[config.mk]
export PLATFORM = ihp-sg13g2
export DESIGN_NAME = z_core_icache_refill
export DESIGN_NICKNAME = d
export VERILOG_FILES = /design/src/rtl/z_core_pkg.sv /design/src/rtl/z_core_icache_refill.sv
export SDC_FILE = /design/constraint.sdc
export NUM_CORES = 1
export LEC_CHECK = 0
export BUFFER_PORTS_ARGS = -buffer_cell sg13g2_buf_2
export CAP_MARGIN = 15
export CORE_ASPECT_RATIO = 0.9
export CORE_MARGIN = 20
export CORE_UTILIZATION = 37
export DETAILED_ROUTE_END_ITERATION = 10
export PLACE_DENSITY = 0.68
export SLEW_MARGIN = 20
export SYNTH_ARGS = -nofsm -noshare
export SYNTH_HDL_FRONTEND = slang
export SYNTH_SLANG_ARGS = --single-unit
[constraint.sdc]
create_clock -name clk -period 2.1 [get_ports clk]
set_input_delay 0.42 -clock clk [delete_from_list [all_inputs] [get_ports clk]]
set_output_delay 0.42 -clock clk [all_outputs]
set_load 0.03 [all_outputs]
[src/rtl/z_core_pkg.sv]
// -----------------------------------------------------------------------------
// z_core_pkg
// Shared types and constants for the Z-Core instruction-cache refill path.
//   refill_state_t : refill controller states (IDLE/REQ/WAIT_RSP/WRITE/DRAIN)
//   WORD_OFFSET    : number of byte-offset bits below an instruction word
// -----------------------------------------------------------------------------
package z_core_pkg;

  typedef enum logic [2:0] {
    IDLE     = 3'd0,
    REQ      = 3'd1,
    WAIT_RSP = 3'd2,
    WRITE    = 3'd3,
    DRAIN    = 3'd4
  } refill_state_t;

  localparam int unsigned WORD_OFFSET = 2;

endpackage

[src/rtl/z_core_icache_refill.sv]
// -----------------------------------------------------------------------------
// z_core_icache_refill
// Miss-refill controller for the Z-Core instruction cache. On a cache miss it
// stalls fetch, issues a single word read to memory, and writes the returned
// word into the cache through its synchronous write port.
//
// Optional feature macro: Z_CORE_REFILL_TIMEOUT_EN
//   When defined, a response that does not arrive within TIMEOUT_CYCLES cycles
//   of WAIT_RSP/DRAIN aborts the refill and pulses refill_err.
//
// Ports:
//   clk, rst        : clock, asynchronous active-high reset
//   fetch_addr      : address presented to the cache by the fetch stage
//   cache_miss      : combinational miss for fetch_addr
//   flush           : pipeline redirect, abandons the current refill
//   stall           : hold the fetch stage
//   cache_wen       : cache write strobe (one cycle per completed refill)
//   cache_addr      : cache write address (registered)
//   cache_wdata     : cache write data (registered)
//   mem_req_valid   : read request valid (held until mem_req_ready)
//   mem_req_ready   : memory accepts request
//   mem_req_addr    : word-aligned request address
//   mem_rsp_valid   : single-cycle read data valid
//   mem_rsp_data    : read data
//   refill_err      : one-cycle timeout pulse (0 when the feature is off)
// -----------------------------------------------------------------------------
module z_core_icache_refill
  import z_core_pkg::*;
#(
  parameter int unsigned ADDR_WIDTH     = 32,
  parameter int unsigned DATA_WIDTH     = 32,
  parameter int unsigned TIMEOUT_CYCLES = 64
) (
  input  logic                  clk,
  input  logic                  rst,
  input  logic [ADDR_WIDTH-1:0] fetch_addr,
  input  logic                  cache_miss,
  input  logic                  flush,
  output logic                  stall,
  output logic                  cache_wen,
  output logic [ADDR_WIDTH-1:0] cache_addr,
  output logic [DATA_WIDTH-1:0] cache_wdata,
  output logic                  mem_req_valid,
  input  logic                  mem_req_ready,
  output logic [ADDR_WIDTH-1:0] mem_req_addr,
  input  logic                  mem_rsp_valid,
  input  logic [DATA_WIDTH-1:0] mem_rsp_data,
  output logic                  refill_err
);

  // Clears the byte offset within an instruction word.
  localparam logic [ADDR_WIDTH-1:0] ALIGN_MASK =
    ~((ADDR_WIDTH'(1) << WORD_OFFSET) - ADDR_WIDTH'(1));

  refill_state_t         state_reg, state_next;
  logic [ADDR_WIDTH-1:0] miss_addr_reg, miss_addr_next;
  logic [DATA_WIDTH-1:0] data_reg, data_next;
  // Remembers a flush seen while the request was still waiting for ready, so
  // the eventual response is drained instead of written.
  logic                  drop_reg, drop_next;
  logic                  timeout_hit;
  logic                  err_pulse;

`ifdef Z_CORE_REFILL_TIMEOUT_EN
  localparam int unsigned TMO_W = $clog2(TIMEOUT_CYCLES + 1);

  logic [TMO_W-1:0] timeout_cnt_reg;

  // Counts cycles spent in WAIT_RSP/DRAIN; any state change restarts it, which
  // covers both entry into WAIT_RSP and the WAIT_RSP -> DRAIN hand-off.
  always_ff @(posedge clk or posedge rst) begin
    if (rst) begin
      timeout_cnt_reg <= '0;
    end else if (state_next != state_reg) begin
      timeout_cnt_reg <= '0;
    end else if (state_reg == WAIT_RSP || state_reg == DRAIN) begin
      timeout_cnt_reg <= timeout_cnt_reg + TMO_W'(1);
    end
  end

  assign timeout_hit = (timeout_cnt_reg == TMO_W'(TIMEOUT_CYCLES));
`else
  logic [31:0] unused_timeout_cfg;
  assign unused_timeout_cfg = TIMEOUT_CYCLES;
  assign timeout_hit        = 1'b0;
`endif

  always_ff @(posedge clk or posedge rst) begin
    if (rst) begin
      state_reg     <= IDLE;
      miss_addr_reg <= '0;
      data_reg      <= '0;
      drop_reg      <= 1'b0;
    end else begin
      state_reg     <= state_next;
      miss_addr_reg <= miss_addr_next;
      data_reg      <= data_next;
      drop_reg      <= drop_next;
    end
  end

  always_comb begin
    state_next     = state_reg;
    miss_addr_next = miss_addr_reg;
    data_next      = data_reg;
    drop_next      = drop_reg;
    stall          = 1'b1;
    mem_req_valid  = 1'b0;
    cache_wen      = 1'b0;
    err_pulse      = 1'b0;

    unique case (state_reg)
      IDLE: begin
        // Responses arriving here belong to nobody and are ignored.
        stall     = cache_miss;
        drop_next = 1'b0;
        if (cache_miss && !flush) begin
          miss_addr_next = fetch_addr & ALIGN_MASK;
          state_next     = REQ;
        end
      end

      REQ: begin
        mem_req_valid = 1'b1;
        if (flush) begin
          drop_next = 1'b1;
        end
        if (mem_req_ready) begin
          drop_next  = 1'b0;
          state_next = (drop_reg || flush) ? DRAIN : WAIT_RSP;
        end
      end

      WAIT_RSP: begin
        // A response in the same cycle as flush is still good data.
        if (mem_rsp_valid) begin
          data_next  = mem_rsp_data;
          state_next = WRITE;
        end else if (timeout_hit) begin
          err_pulse  = 1'b1;
          state_next = IDLE;
        end else if (flush) begin
          state_next = DRAIN;
        end
      end

      WRITE: begin
        cache_wen  = 1'b1;
        state_next = IDLE;
      end

      DRAIN: begin
        // Swallow the single outstanding response before accepting a new miss.
        if (mem_rsp_valid) begin
          state_next = IDLE;
        end else if (timeout_hit) begin
          err_pulse  = 1'b1;
          state_next = IDLE;
        end
      end

      default: begin
        state_next = IDLE;
      end
    endcase
  end

  assign cache_addr   = miss_addr_reg;
  assign cache_wdata  = data_reg;
  assign mem_req_addr = miss_addr_reg;
  assign refill_err   = err_pulse;

endmodule

-- Yosys cells after proc, flatten, opt, wreduce, memory -nomap -nowiden
Index checks and enable logic that the tools add are counted.
- flip-flop bits (word level): 66
- input bits: 70
- output and inout bits: 100
- word-level logic and storage cells: 35
- equal/unequal tests: 9
- mux-type cells: 13
- reductions and logical operators: 9
- operator list (kind ; count):
    $mux W3 ; 6
    $pmux W3 S4 ; 1
    $eq A3 B2 Y1 const B ; 2
    $ne A2 B2 Y1 const B ; 3
    $ne A3 B3 Y1 const B ; 2
    $reduce_and A2 Y1 ; 3
    $mux W1 ; 5
    $reduce_and A4 Y1 ; 1
    $eq A3 B1 Y1 const B ; 1
    $eq A3 B3 Y1 const B ; 1
    $logic_not A3 Y1 ; 1
    $pmux W1 S2 ; 1
    $reduce_bool A2 Y1 ; 1
    $logic_and A1 B1 Y1 ; 1
    $logic_not A1 Y1 ; 1
    $logic_or A1 B1 Y1 ; 1

-- Longest topological paths before layout
Gate-level depths: netlist (run 1).
- word-level depth: 4
- gate-level depth with buffers: 6
- depth with buffers taken out: 3

-- Worst setup path after synthesis (run 1)
OpenSTA, ideal clock, no wires.
- kind: input to output
- start: input port cache_miss
- end: output port stall
- arrival: 0.598 ns
- required time: 1.680 ns
- setup slack: 1.082 ns
- stages on the path: 1
- buffers on the path: 0
- path through: nand2b_1
- cells in the longest elaborated chain, start to end: 1
- ends and longest elaborated chain (what ; RTL line ; RTL):
    start: declaration ; z_core_icache_refill.sv:37 ; input logic cache_miss,
    $mux W1 ; z_core_icache_refill.sv:112 ; unique case (state_reg)
    end: declaration ; z_core_icache_refill.sv:39 ; output logic stall,
Every way passes these cells.

-- Worst setup path in the final report (run 1)
- start: register state_reg[0]
- end: output port stall
- cells in the longest elaborated chain, start to end: 2
- ends and longest elaborated chain (what ; RTL line ; RTL):
    start: declaration ; z_core_icache_refill.sv:55 ; refill_state_t state_reg, state_next;
    start signal: assignment ; z_core_icache_refill.sv:95 ; state_reg <= state_next;
    $logic_not A3 Y1 ; z_core_icache_refill.sv:112 ;
    $mux W1 ; z_core_icache_refill.sv:112 ;
Every way passes these cells.

==> flow_summary.json, run 1 <==
{
  "syn_avg_cell_area_sq_um": 25.0,
  "postCtsSetupRepairBufs": 0,
  "holdCritPathClass": "input pin to register",
  "holdPathEnd": "cache_addr[21]",
  "criticalPathCategory": "register to output pin",
  "die_h_um": 151,
  "rsz0062_at_grt": "false",
  "required_ps": 1680,
  "power.density_nw_per_um2": 865,
  "cts_resized": 0,
  "syn_to_final_growth_pct": 34.3,
  "outcome": "finished with violations",
  "metal2Wirelength_um": 5720,
  "clockBufferDepth": 2,
  "grt_pass1_vias": 2179,
  "routed_wl_um": 11100,
  "cts_tree": "built",
  "portBuffers": 162,
  "cp_top_family": "buffers and inverters",
  "critPathSlowestCell": "dfrbpq_1",
  "netlist_instances": 202,
  "nets": 435,
  "firstDrtPassIters": 4,
  "antenna_found_initial": 0,
  "timing.slew.headroom_pct": 90.3,
  "fin_skew_ps": 3.57,
  "critPathLaunchType": "register",
  "ys_warn_count": 1,
  "drv_fanout": 1,
  "start_util_pct": 38.8,
  "worstRegToRegCells": 5,
  "ctsHtreeMaxLevel": 4,
  "dieArea_sq_um": 24600,
  "hold_viol_final": 0,
  "synth.distinct_cells": 21,
  "insertion_delay_ps": 330,
  "ys_seq_area_share_pct": 64.1,
  "gr-total-overflow": 0,
  "ir_worst_vdd_uv": 11700,
  "coreArea_sq_um": 13000,
  "cpPeakStageDelay_ps": 210,
  "period_needed_ps": 1420,
  "cts_made_buffers": 17,
  "final_layout_size_suffix_gt1_share_pct": 49.1,
  "maxCapViolCount": 0,
  "avgRoutedWirePerCell_um": 29.4,
  "critical_path.cell_chain": "buf_1, nor3_2, nand2b_1, buf_2",
  "ys_ff_latch": 66,
  "final-setup-viol-count": 0,
  "antenna_cells": 0,
  "synth_most_common_cell": "dfrbpq_1",
  "grt_pass1_wl_um": 15700,
  "fin_area_sq_um": 6780,
  "finalMaxSlewViolations": 0,
  "dpl_cell_area_sq_um": 6310,
  "violations": "fanout limit",
  "fin_tns_setup_ps": 0,
  "num_tap_cells": 0,
  "p_leak_nw": 440,
  "holdBufCountCts": 0,
  "wl_metal4_um": 20,
  "synthTopCellsByCount": "66 x dfrbpq_1, 62 x mux2_1, 35 x buf_1",
  "grtUsageTotal_pct": 6.05,
  "grt_max_degree": 17,
  "ys.flop_type": "dfrbpq_1",
  "drc": 0,
  "hpwl_um": 9120,
  "viasPerCell": 5.02,
  "worstPathArrival_ps": 1000,
  "synth.area.top_cells": "dfrbpq_1 64%, mux2_1 22%, buf_1 5.0%",
  "whs_path_depth": 2,
  "ant_nets": 0,
  "die-width_um": 163,
  "vias": 1894,
  "ios": 170,
  "final_core_util_pct": 52.1,
  "synth_top_area_share_pct": 64.1,
  "path_clk_slew_ps": 30,
  "r2r-end": "cache_wdata[10]",
  "tightest_slew_ps": 242,
  "cts-root-buf": "buf_4",
  "rows": 28,
  "critPathMaxFanout": 6,
  "worstHoldStart": "fetch_addr[21]",
  "largest_reg_flops": 32,
  "r2r_slack_ps": 770,
  "yosysTopAreaCell": "dfrbpq_1",
  "synth_area_sq_um": 5050,
  "fmaxAchievable_mhz": 705,
  "endpoint_kind": "output pin",
  "wl_metal3_um": 5340,
  "gp_congestion": 0.565,
  "r2r-start": "state_reg[1]",
  "drtIter0Drc": 62,
  "cts.sinks": 66,
  "path_buf_inv": 2,
  "fin_crit_sh_pct": 67.5
}
[logic make-up (layout without fill, tap and decap cells)]
family                 after synthesis  in the layout  share of synthesized area, %
DFF                                 66             66                          64.1
muxes                               62             62                          22.3
buffers and inverters               45            216                          8.27
and+or+nand+nor                     20             20                          3.77
AOI/OAI and AO/OA                    8              8                          1.47
other                                1              5                         0.144
[layout by cell type (no fill, tap or decap), types with 2 or more instances in the layout]
master	count
tielo	5
a21oi_1	5
buf_4	3
o21ai_1	2
mux2_1	62
nand2_1	3
buf_1	17
nor2b_1	3
dfrbpq_1	66
buf_8	16
nand2b_1	2
nor2_1	3
or2_1	2
inv_1	16
and2_1	2
buf_2	164
[layout make-up]
cell class | instances | area (sq um)
Inverter | 2 | 10.9
Clock buffer | 17 | 392
Sequential cell | 66 | 3230
Timing Repair Buffer | 183 | 1640
Multi-Input combinational cell | 90 | 1390
Clock inverter | 14 | 76.2
Fill cell | 724 | 6230
Tie cell | 5 | 36.3
[worst reg2reg max path, stage delays in order (launching register included)]
cell      delay, ps
dfrbpq_1        260
nor2b_2         170
nand3b_1        230
buf_4           180
buf_1           200
mux2_1          180
[per-layer routing]
metal	part of all wire [%]	global-route usage, %
Metal5	0	0
Metal4	0.18	0
Metal3	48	10.5
Metal2	52	14.1
[per-stage QoR]
stage               worst slack [ps]  power, W  std cells  hold slack (ps)
global route                     597   0.00612        377              245
global placement                 719   0.00495        346              272
floorplan                        318   0.00424        206              259
CTS                              673   0.00594        377              264
finish                           682   0.00587        377              280
detailed placement               709   0.00497        346              280
[report_power, final]
| part | switching [W] | internal [W] | total, W |
|---|---|---|---|
| Combinational | 0.00126 | 0.000875 | 0.00214 |
| Clock | 0.000359 | 0.000593 | 0.000952 |
| Sequential | 0.000238 | 0.00254 | 0.00278 |
| Total | 0.00186 | 0.00400 | 0.00587 |
[worst max-delay path by stage]
stage | from | slack [ps] | endpoint | depth (start not counted)
floorplan | rst | 320 | cache_addr[10] | 1
global placement | cache_miss | 720 | cache_addr[8] | 5
detailed placement | mem_rsp_valid | 710 | cache_wdata[10] | 5
CTS | state_reg[0] | 670 | stall | 4
global route | state_reg[0] | 600 | stall | 4
finish | state_reg[0] | 680 | stall | 4
Note: power is estimated with default switching activity, not from simulation.
==> run 2, diff against run 1 <==
Settings changed: PLACE_DENSITY 0.68 to 0.71.
Clock period 2.1 ns to 1.3 ns, I/O delays scaled along.
==> run 2 against run 1 <==
Effect of this change: the run still ends with fanout limit unresolved; hold slack worse by 160 ps; critical path depth shrank 1; sequential share of layout area shrank 0.33 points; sequential cell count is the same; clock skew about the same; routed wire length rose by 3.7%; combinational power increased by 63%; core utilization is 0.39 points higher; first-iteration DRC count fell by 8.1%; register-to-register slack worse by 600 ps; sequential power increased by 62%; critical endpoint is now mem_req_valid.
==> flow_summary.json, run 2 (synthesized netlist as in run 1, its figures left out) <==
{
  "holdCritPathClass": "input pin to register",
  "cts.sinks": 66,
  "final-setup-viol-count": 0,
  "wl_metal4_um": 59,
  "ant_nets": 0,
  "internal-power_w": 0.00649,
  "syn_to_final_growth_pct": 35.3,
  "critPathCapture": "mem_req_valid",
  "final_core_util_pct": 52.5,
  "drc": 0,
  "antenna_cells": 0,
  "critPathLaunchType": "register",
  "fin_crit_sh_pct": 92.2,
  "die-width_um": 163,
  "criticalPathCategory": "register to output pin",
  "largest_reg_flops": 32,
  "rows": 28,
  "fin_area_sq_um": 6830,
  "grtUsageTotal_pct": 6.32,
  "required_ps": 1040,
  "seqPwrFrac_pct": 47.1,
  "critPathMaxFanout": 7,
  "r2r-start": "state_reg[1]",
  "tightest_slew_ps": 252,
  "coreArea_sq_um": 13000,
  "num_tap_cells": 0,
  "gr-total-overflow": 0,
  "postCtsSetupRepairBufs": 0,
  "cts-root-buf": "buf_4",
  "dieArea_sq_um": 24600,
  "maxCapViolCount": 0,
  "rsz0062_at_grt": "false",
  "nets": 437,
  "fin_tns_setup_ps": 0,
  "combPwrFrac_pct": 36.6,
  "avgRoutedWirePerCell_um": 30.3,
  "clkPwrFrac_pct": 16.2,
  "insertion_delay_ps": 330,
  "vias": 1921,
  "highest_layer": "Metal4",
  "finalMaxSlewViolations": 0,
  "clockBufferDepth": 2,
  "cts_made_buffers": 17,
  "firstDrtPassIters": 4,
  "hpwl_um": 9500,
  "worstPathArrival_ps": 940,
  "p_leak_nw": 435,
  "path_clk_slew_ps": 30,
  "crit_start": "state_reg[0]",
  "grt_pass1_vias": 2206,
  "r2r_slack_ps": 170,
  "metal2Wirelength_um": 5900,
  "routed_wl_um": 11500,
  "postLayoutSetupSlackWorst_ps": 101,
  "worstRegToRegCells": 6,
  "drv_fanout": 1,
  "power.density_nw_per_um2": 1390,
  "r2r-end": "cache_wdata[17]",
  "antenna_found_initial": 0,
  "wl_metal3_um": 5530,
  "layout_common_cells": "170 x buf_2, 65 x dfrbpq_1, 62 x mux2_1, 16 x buf_8, 15 x inv_1",
  "fmaxAchievable_mhz": 834,
  "violations": "fanout limit",
  "viasPerCell": 5.07,
  "timing.slew.headroom_pct": 89.9,
  "ir_worst_vdd_uv": 13000,
  "grt_pass1_wl_um": 16300,
  "start_util_pct": 38.8,
  "hold_viol_final": 0,
  "outcome": "finished with violations",
  "period_needed_ps": 1200,
  "p_sw_w": 0.00303,
  "swShare_pct": 31.8,
  "finalPower_w": 0.00952,
  "grt_max_degree": 17,
  "ctsHtreeMaxLevel": 4,
  "fin_skew_ps": 3.80,
  "portBuffers": 162,
  "place_ws_ps": 151,
  "holdBufCountCts": 0,
  "final_layout_size_suffix_gt1_share_pct": 51.7,
  "final_common_cell": "buf_2",
  "cts_tree": "built",
  "gp_congestion": 0.600,
  "drtIter0Drc": 57,
  "endpoint_kind": "output pin",
  "die_h_um": 151,
  "dpl_cell_area_sq_um": 6370,
  "ios": 170
}
run 2: cell types whose count changed in the layout (fill, tap and decap cells not counted), sizes merged:
cell	before	now
buf	200	202
run 2: through the flow:
| step | cells | hold WS [ps] |
|---|---|---|
| 5_1_grt | 379 | 83.8 |
| 4_1_cts | 379 | 107 |
| 6_report | 379 | 122 |
| 3_5_place_dp | 349 | 275 |
| 2_1_floorplan | 206 | 259 |
| 3_3_place_gp | 349 | 272 |
run 2: critical path: stages (launching register included):
cell and delay, ps:
dfrbpq_1 220, buf_1 160, and2_1 110, buf_2 110
run 2: timing repair:
item	CTS	global route
cloned	0	0
gates resized for setup	0	1
endpoints found under the setup margin	1	2
run 2: worst min-delay path by stage:
stage                     start         endpoint  cells after the start
2_1_floorplan          drop_reg         drop_reg                      2
5_1_grt        mem_rsp_data[13]  cache_wdata[13]                      2
3_3_place_gp           drop_reg         drop_reg                      2
4_1_cts          fetch_addr[11]   cache_addr[11]                      2
3_5_place_dp           drop_reg         drop_reg                      2
6_report        mem_rsp_data[3]   cache_wdata[3]                      2
run 2: final cells by class:
class	instances	area [sq um]
repair buffers	185	1690
inverters	2	12.7
flip-flops and latches	66	3240
fillers	739	6180
clock buffers	17	392
clock inverters	14	76.2
multi-input cells	90	1390
tie cells	5	36.3
run 2: power by group through the flow:
stage          combinational [W]  sequential [W]  clock (W)
2_1_floorplan            0.00155         0.00529          0
3_3_place_gp             0.00354         0.00449          0
3_5_place_dp             0.00357         0.00451          0
4_1_cts                  0.00355         0.00451    0.00158
5_1_grt                  0.00368         0.00459    0.00167
6_report                 0.00349         0.00449    0.00154
run 2: layer usage:
layer / vias up / GRT usage [%]
Metal5: - / 0
Metal3: 8 / 11.2
Metal4: 0 / 0
Metal2: 870 / 14.5
Metal1: 1043 / -
==> run 3, diff against run 2 <==
Settings changed: BUFFER_PORTS_ARGS -buffer_cell sg13g2_buf_2 to unset, DONT_BUFFER_PORTS set to 1, PLACE_DENSITY 0.71 to unset.
==> run 3 against run 2 <==
Effect of this change: the run still ends with fanout limit unresolved; final area is 21% lower; via count decreased by 24%; die area is the same; clock skew is 1.2 ps lower; hold slack worse by 75 ps; sequential power rose by 32%; power is 11% lower; critical path depth unchanged; combinational power shrank 71%; critical path type unchanged; largest cell class unchanged.
==> flow_summary.json, run 3 (synthesized netlist as in run 1, its figures left out) <==
{
  "outcome": "finished with violations",
  "violations": "fanout limit",
  "finalNonFillerCells": 219,
  "largest_reg_flops": 32,
  "insertion_delay_ps": 330,
  "cts_made_buffers": 17,
  "firstDrtPassIters": 4,
  "place_ws_ps": 193,
  "power.density_nw_per_um2": 1580,
  "layout_common_cells": "66 x dfrbpq_1, 62 x mux2_1, 17 x buf_8, 17 x buf_1, 15 x inv_1",
  "whs_path_depth": 2,
  "drtIter0Drc": 58,
  "cpPeakStageDelay_ps": 190,
  "fin_crit_sh_pct": 92.2,
  "start_util_pct": 38.8,
  "dieArea_sq_um": 24600,
  "fin_tns_setup_ps": 0,
  "postCtsSetupRepairBufs": 0,
  "drc": 0,
  "critPathMaxFanout": 7,
  "endpoint_kind": "output pin",
  "coreArea_sq_um": 13000,
  "ant_nets": 0,
  "fmaxAchievable_mhz": 834,
  "cts-root-buf": "buf_4",
  "r2r-start": "state_reg[1]",
  "grt_pass1_wl_um": 13400,
  "critPathSlowestCell": "and2_2",
  "r2r_slack_ps": 220,
  "fin_skew_ps": 2.62,
  "criticalPathCategory": "register to output pin",
  "antenna_cells": 0,
  "path_clk_slew_ps": 30,
  "grt_pass1_vias": 1643,
  "critPathLaunchType": "register",
  "maxCapViolCount": 0,
  "crit_start": "state_reg[1]",
  "rsz0062_at_grt": "false",
  "gp_congestion": 0.534,
  "nets": 277,
  "gr-total-overflow": 0,
  "holdBufCountCts": 0,
  "fin_area_sq_um": 5370,
  "required_ps": 1040,
  "worstPathArrival_ps": 940,
  "cp.depth": 3,
  "timing.slew.headroom_pct": 88.0,
  "finalMaxSlewViolations": 0,
  "rows": 28,
  "ios": 170,
  "syn_to_final_growth_pct": 6.40,
  "die-width_um": 163,
  "tightest_slew_ps": 300,
  "p_leak_nw": 514,
  "critPathCapture": "mem_req_valid",
  "postLayoutSetupSlackWorst_ps": 101,
  "clockBufferDepth": 2,
  "routed_wl_um": 9490,
  "holdCritPathClass": "input pin to register",
  "final_common_cell": "dfrbpq_1",
  "worstRegToRegCells": 6,
  "nFillCells": 756,
  "portBuffers": 0,
  "grtUsageTotal_pct": 5.30,
  "path_buf_inv": 1,
  "antenna_found_initial": 0,
  "grt_max_degree": 17,
  "r2r-end": "cache_addr[2]",
  "ir_worst_vdd_uv": 18800,
  "drv_fanout": 1,
  "period_needed_ps": 1200,
  "critical_path.cell_chain": "buf_2, nor2_1, and2_2",
  "vias": 1455,
  "num_tap_cells": 0,
  "viasPerCell": 6.64,
  "dpl_cell_area_sq_um": 4890,
  "hold_viol_final": 0,
  "final-setup-viol-count": 0,
  "avgRoutedWirePerCell_um": 43.3,
  "hpwl_um": 7630,
  "cts_tree": "built",
  "final_layout_size_suffix_gt1_share_pct": 14.2,
  "cts.sinks": 66,
  "cp_top_family": "simple AND/OR/NAND/NOR gates",
  "die_h_um": 151,
  "placed_cells": 188,
  "ctsHtreeMaxLevel": 4
}
## run 3: worst min-delay path by stage
stage	from	slack [ps]	end
2_1_floorplan	drop_reg	260	drop_reg
3_3_place_gp	drop_reg	270	drop_reg
3_5_place_dp	drop_reg	280	drop_reg
4_1_cts	mem_req_ready	30	state_reg[2]
5_1_grt	fetch_addr[25]	20	cache_addr[25]
6_report	mem_req_ready	50	state_reg[2]
## run 3: final cells by class
| cell class | count | area, sq um | share of cell area [%] |
|---|---|---|---|
| tie | 5 | 36.3 | 0.676 |
| multi-input combinational | 90 | 1400 | 26.0 |
| clock inverter | 14 | 76.2 | 1.42 |
| sequential | 66 | 3230 | 60.2 |
| inverter | 2 | 12.7 | 0.236 |
| clock buffer | 17 | 392 | 7.30 |
| timing repair buffer | 25 | 221 | 4.12 |
## run 3: timing repair
item	4_1_cts	5_1_grt
gates resized for setup	0	4
endpoints found under the setup margin	0	3
hold endpoints to repair	0	0
## run 3: power breakdown
group | internal, W | switching (W)
sequential | 0.00411 | 0.00183
clock | 0.000957 | 0.000585
combinational | 0.000667 | 0.000354
## run 3: through the flow
stage	util [%]	total power, W	hold WS (ps)
CTS	41.2	0.00860	34.8
floorplan	-	0.00685	259
global route	41.3	0.00887	24.7
global placement	37.6	0.00700	271
detailed placement	37.6	0.00703	283
finish	41.3	0.00850	47.0
## run 3: layer usage
layer   global-route usage [%]  up-vias  routed length [um]
Metal3                    8.56       13                4380
Metal2                    13.2      715                5090
Metal5                       0        -                   0
Metal4                  0.0191        0                  21
Metal1                       -      727                   -
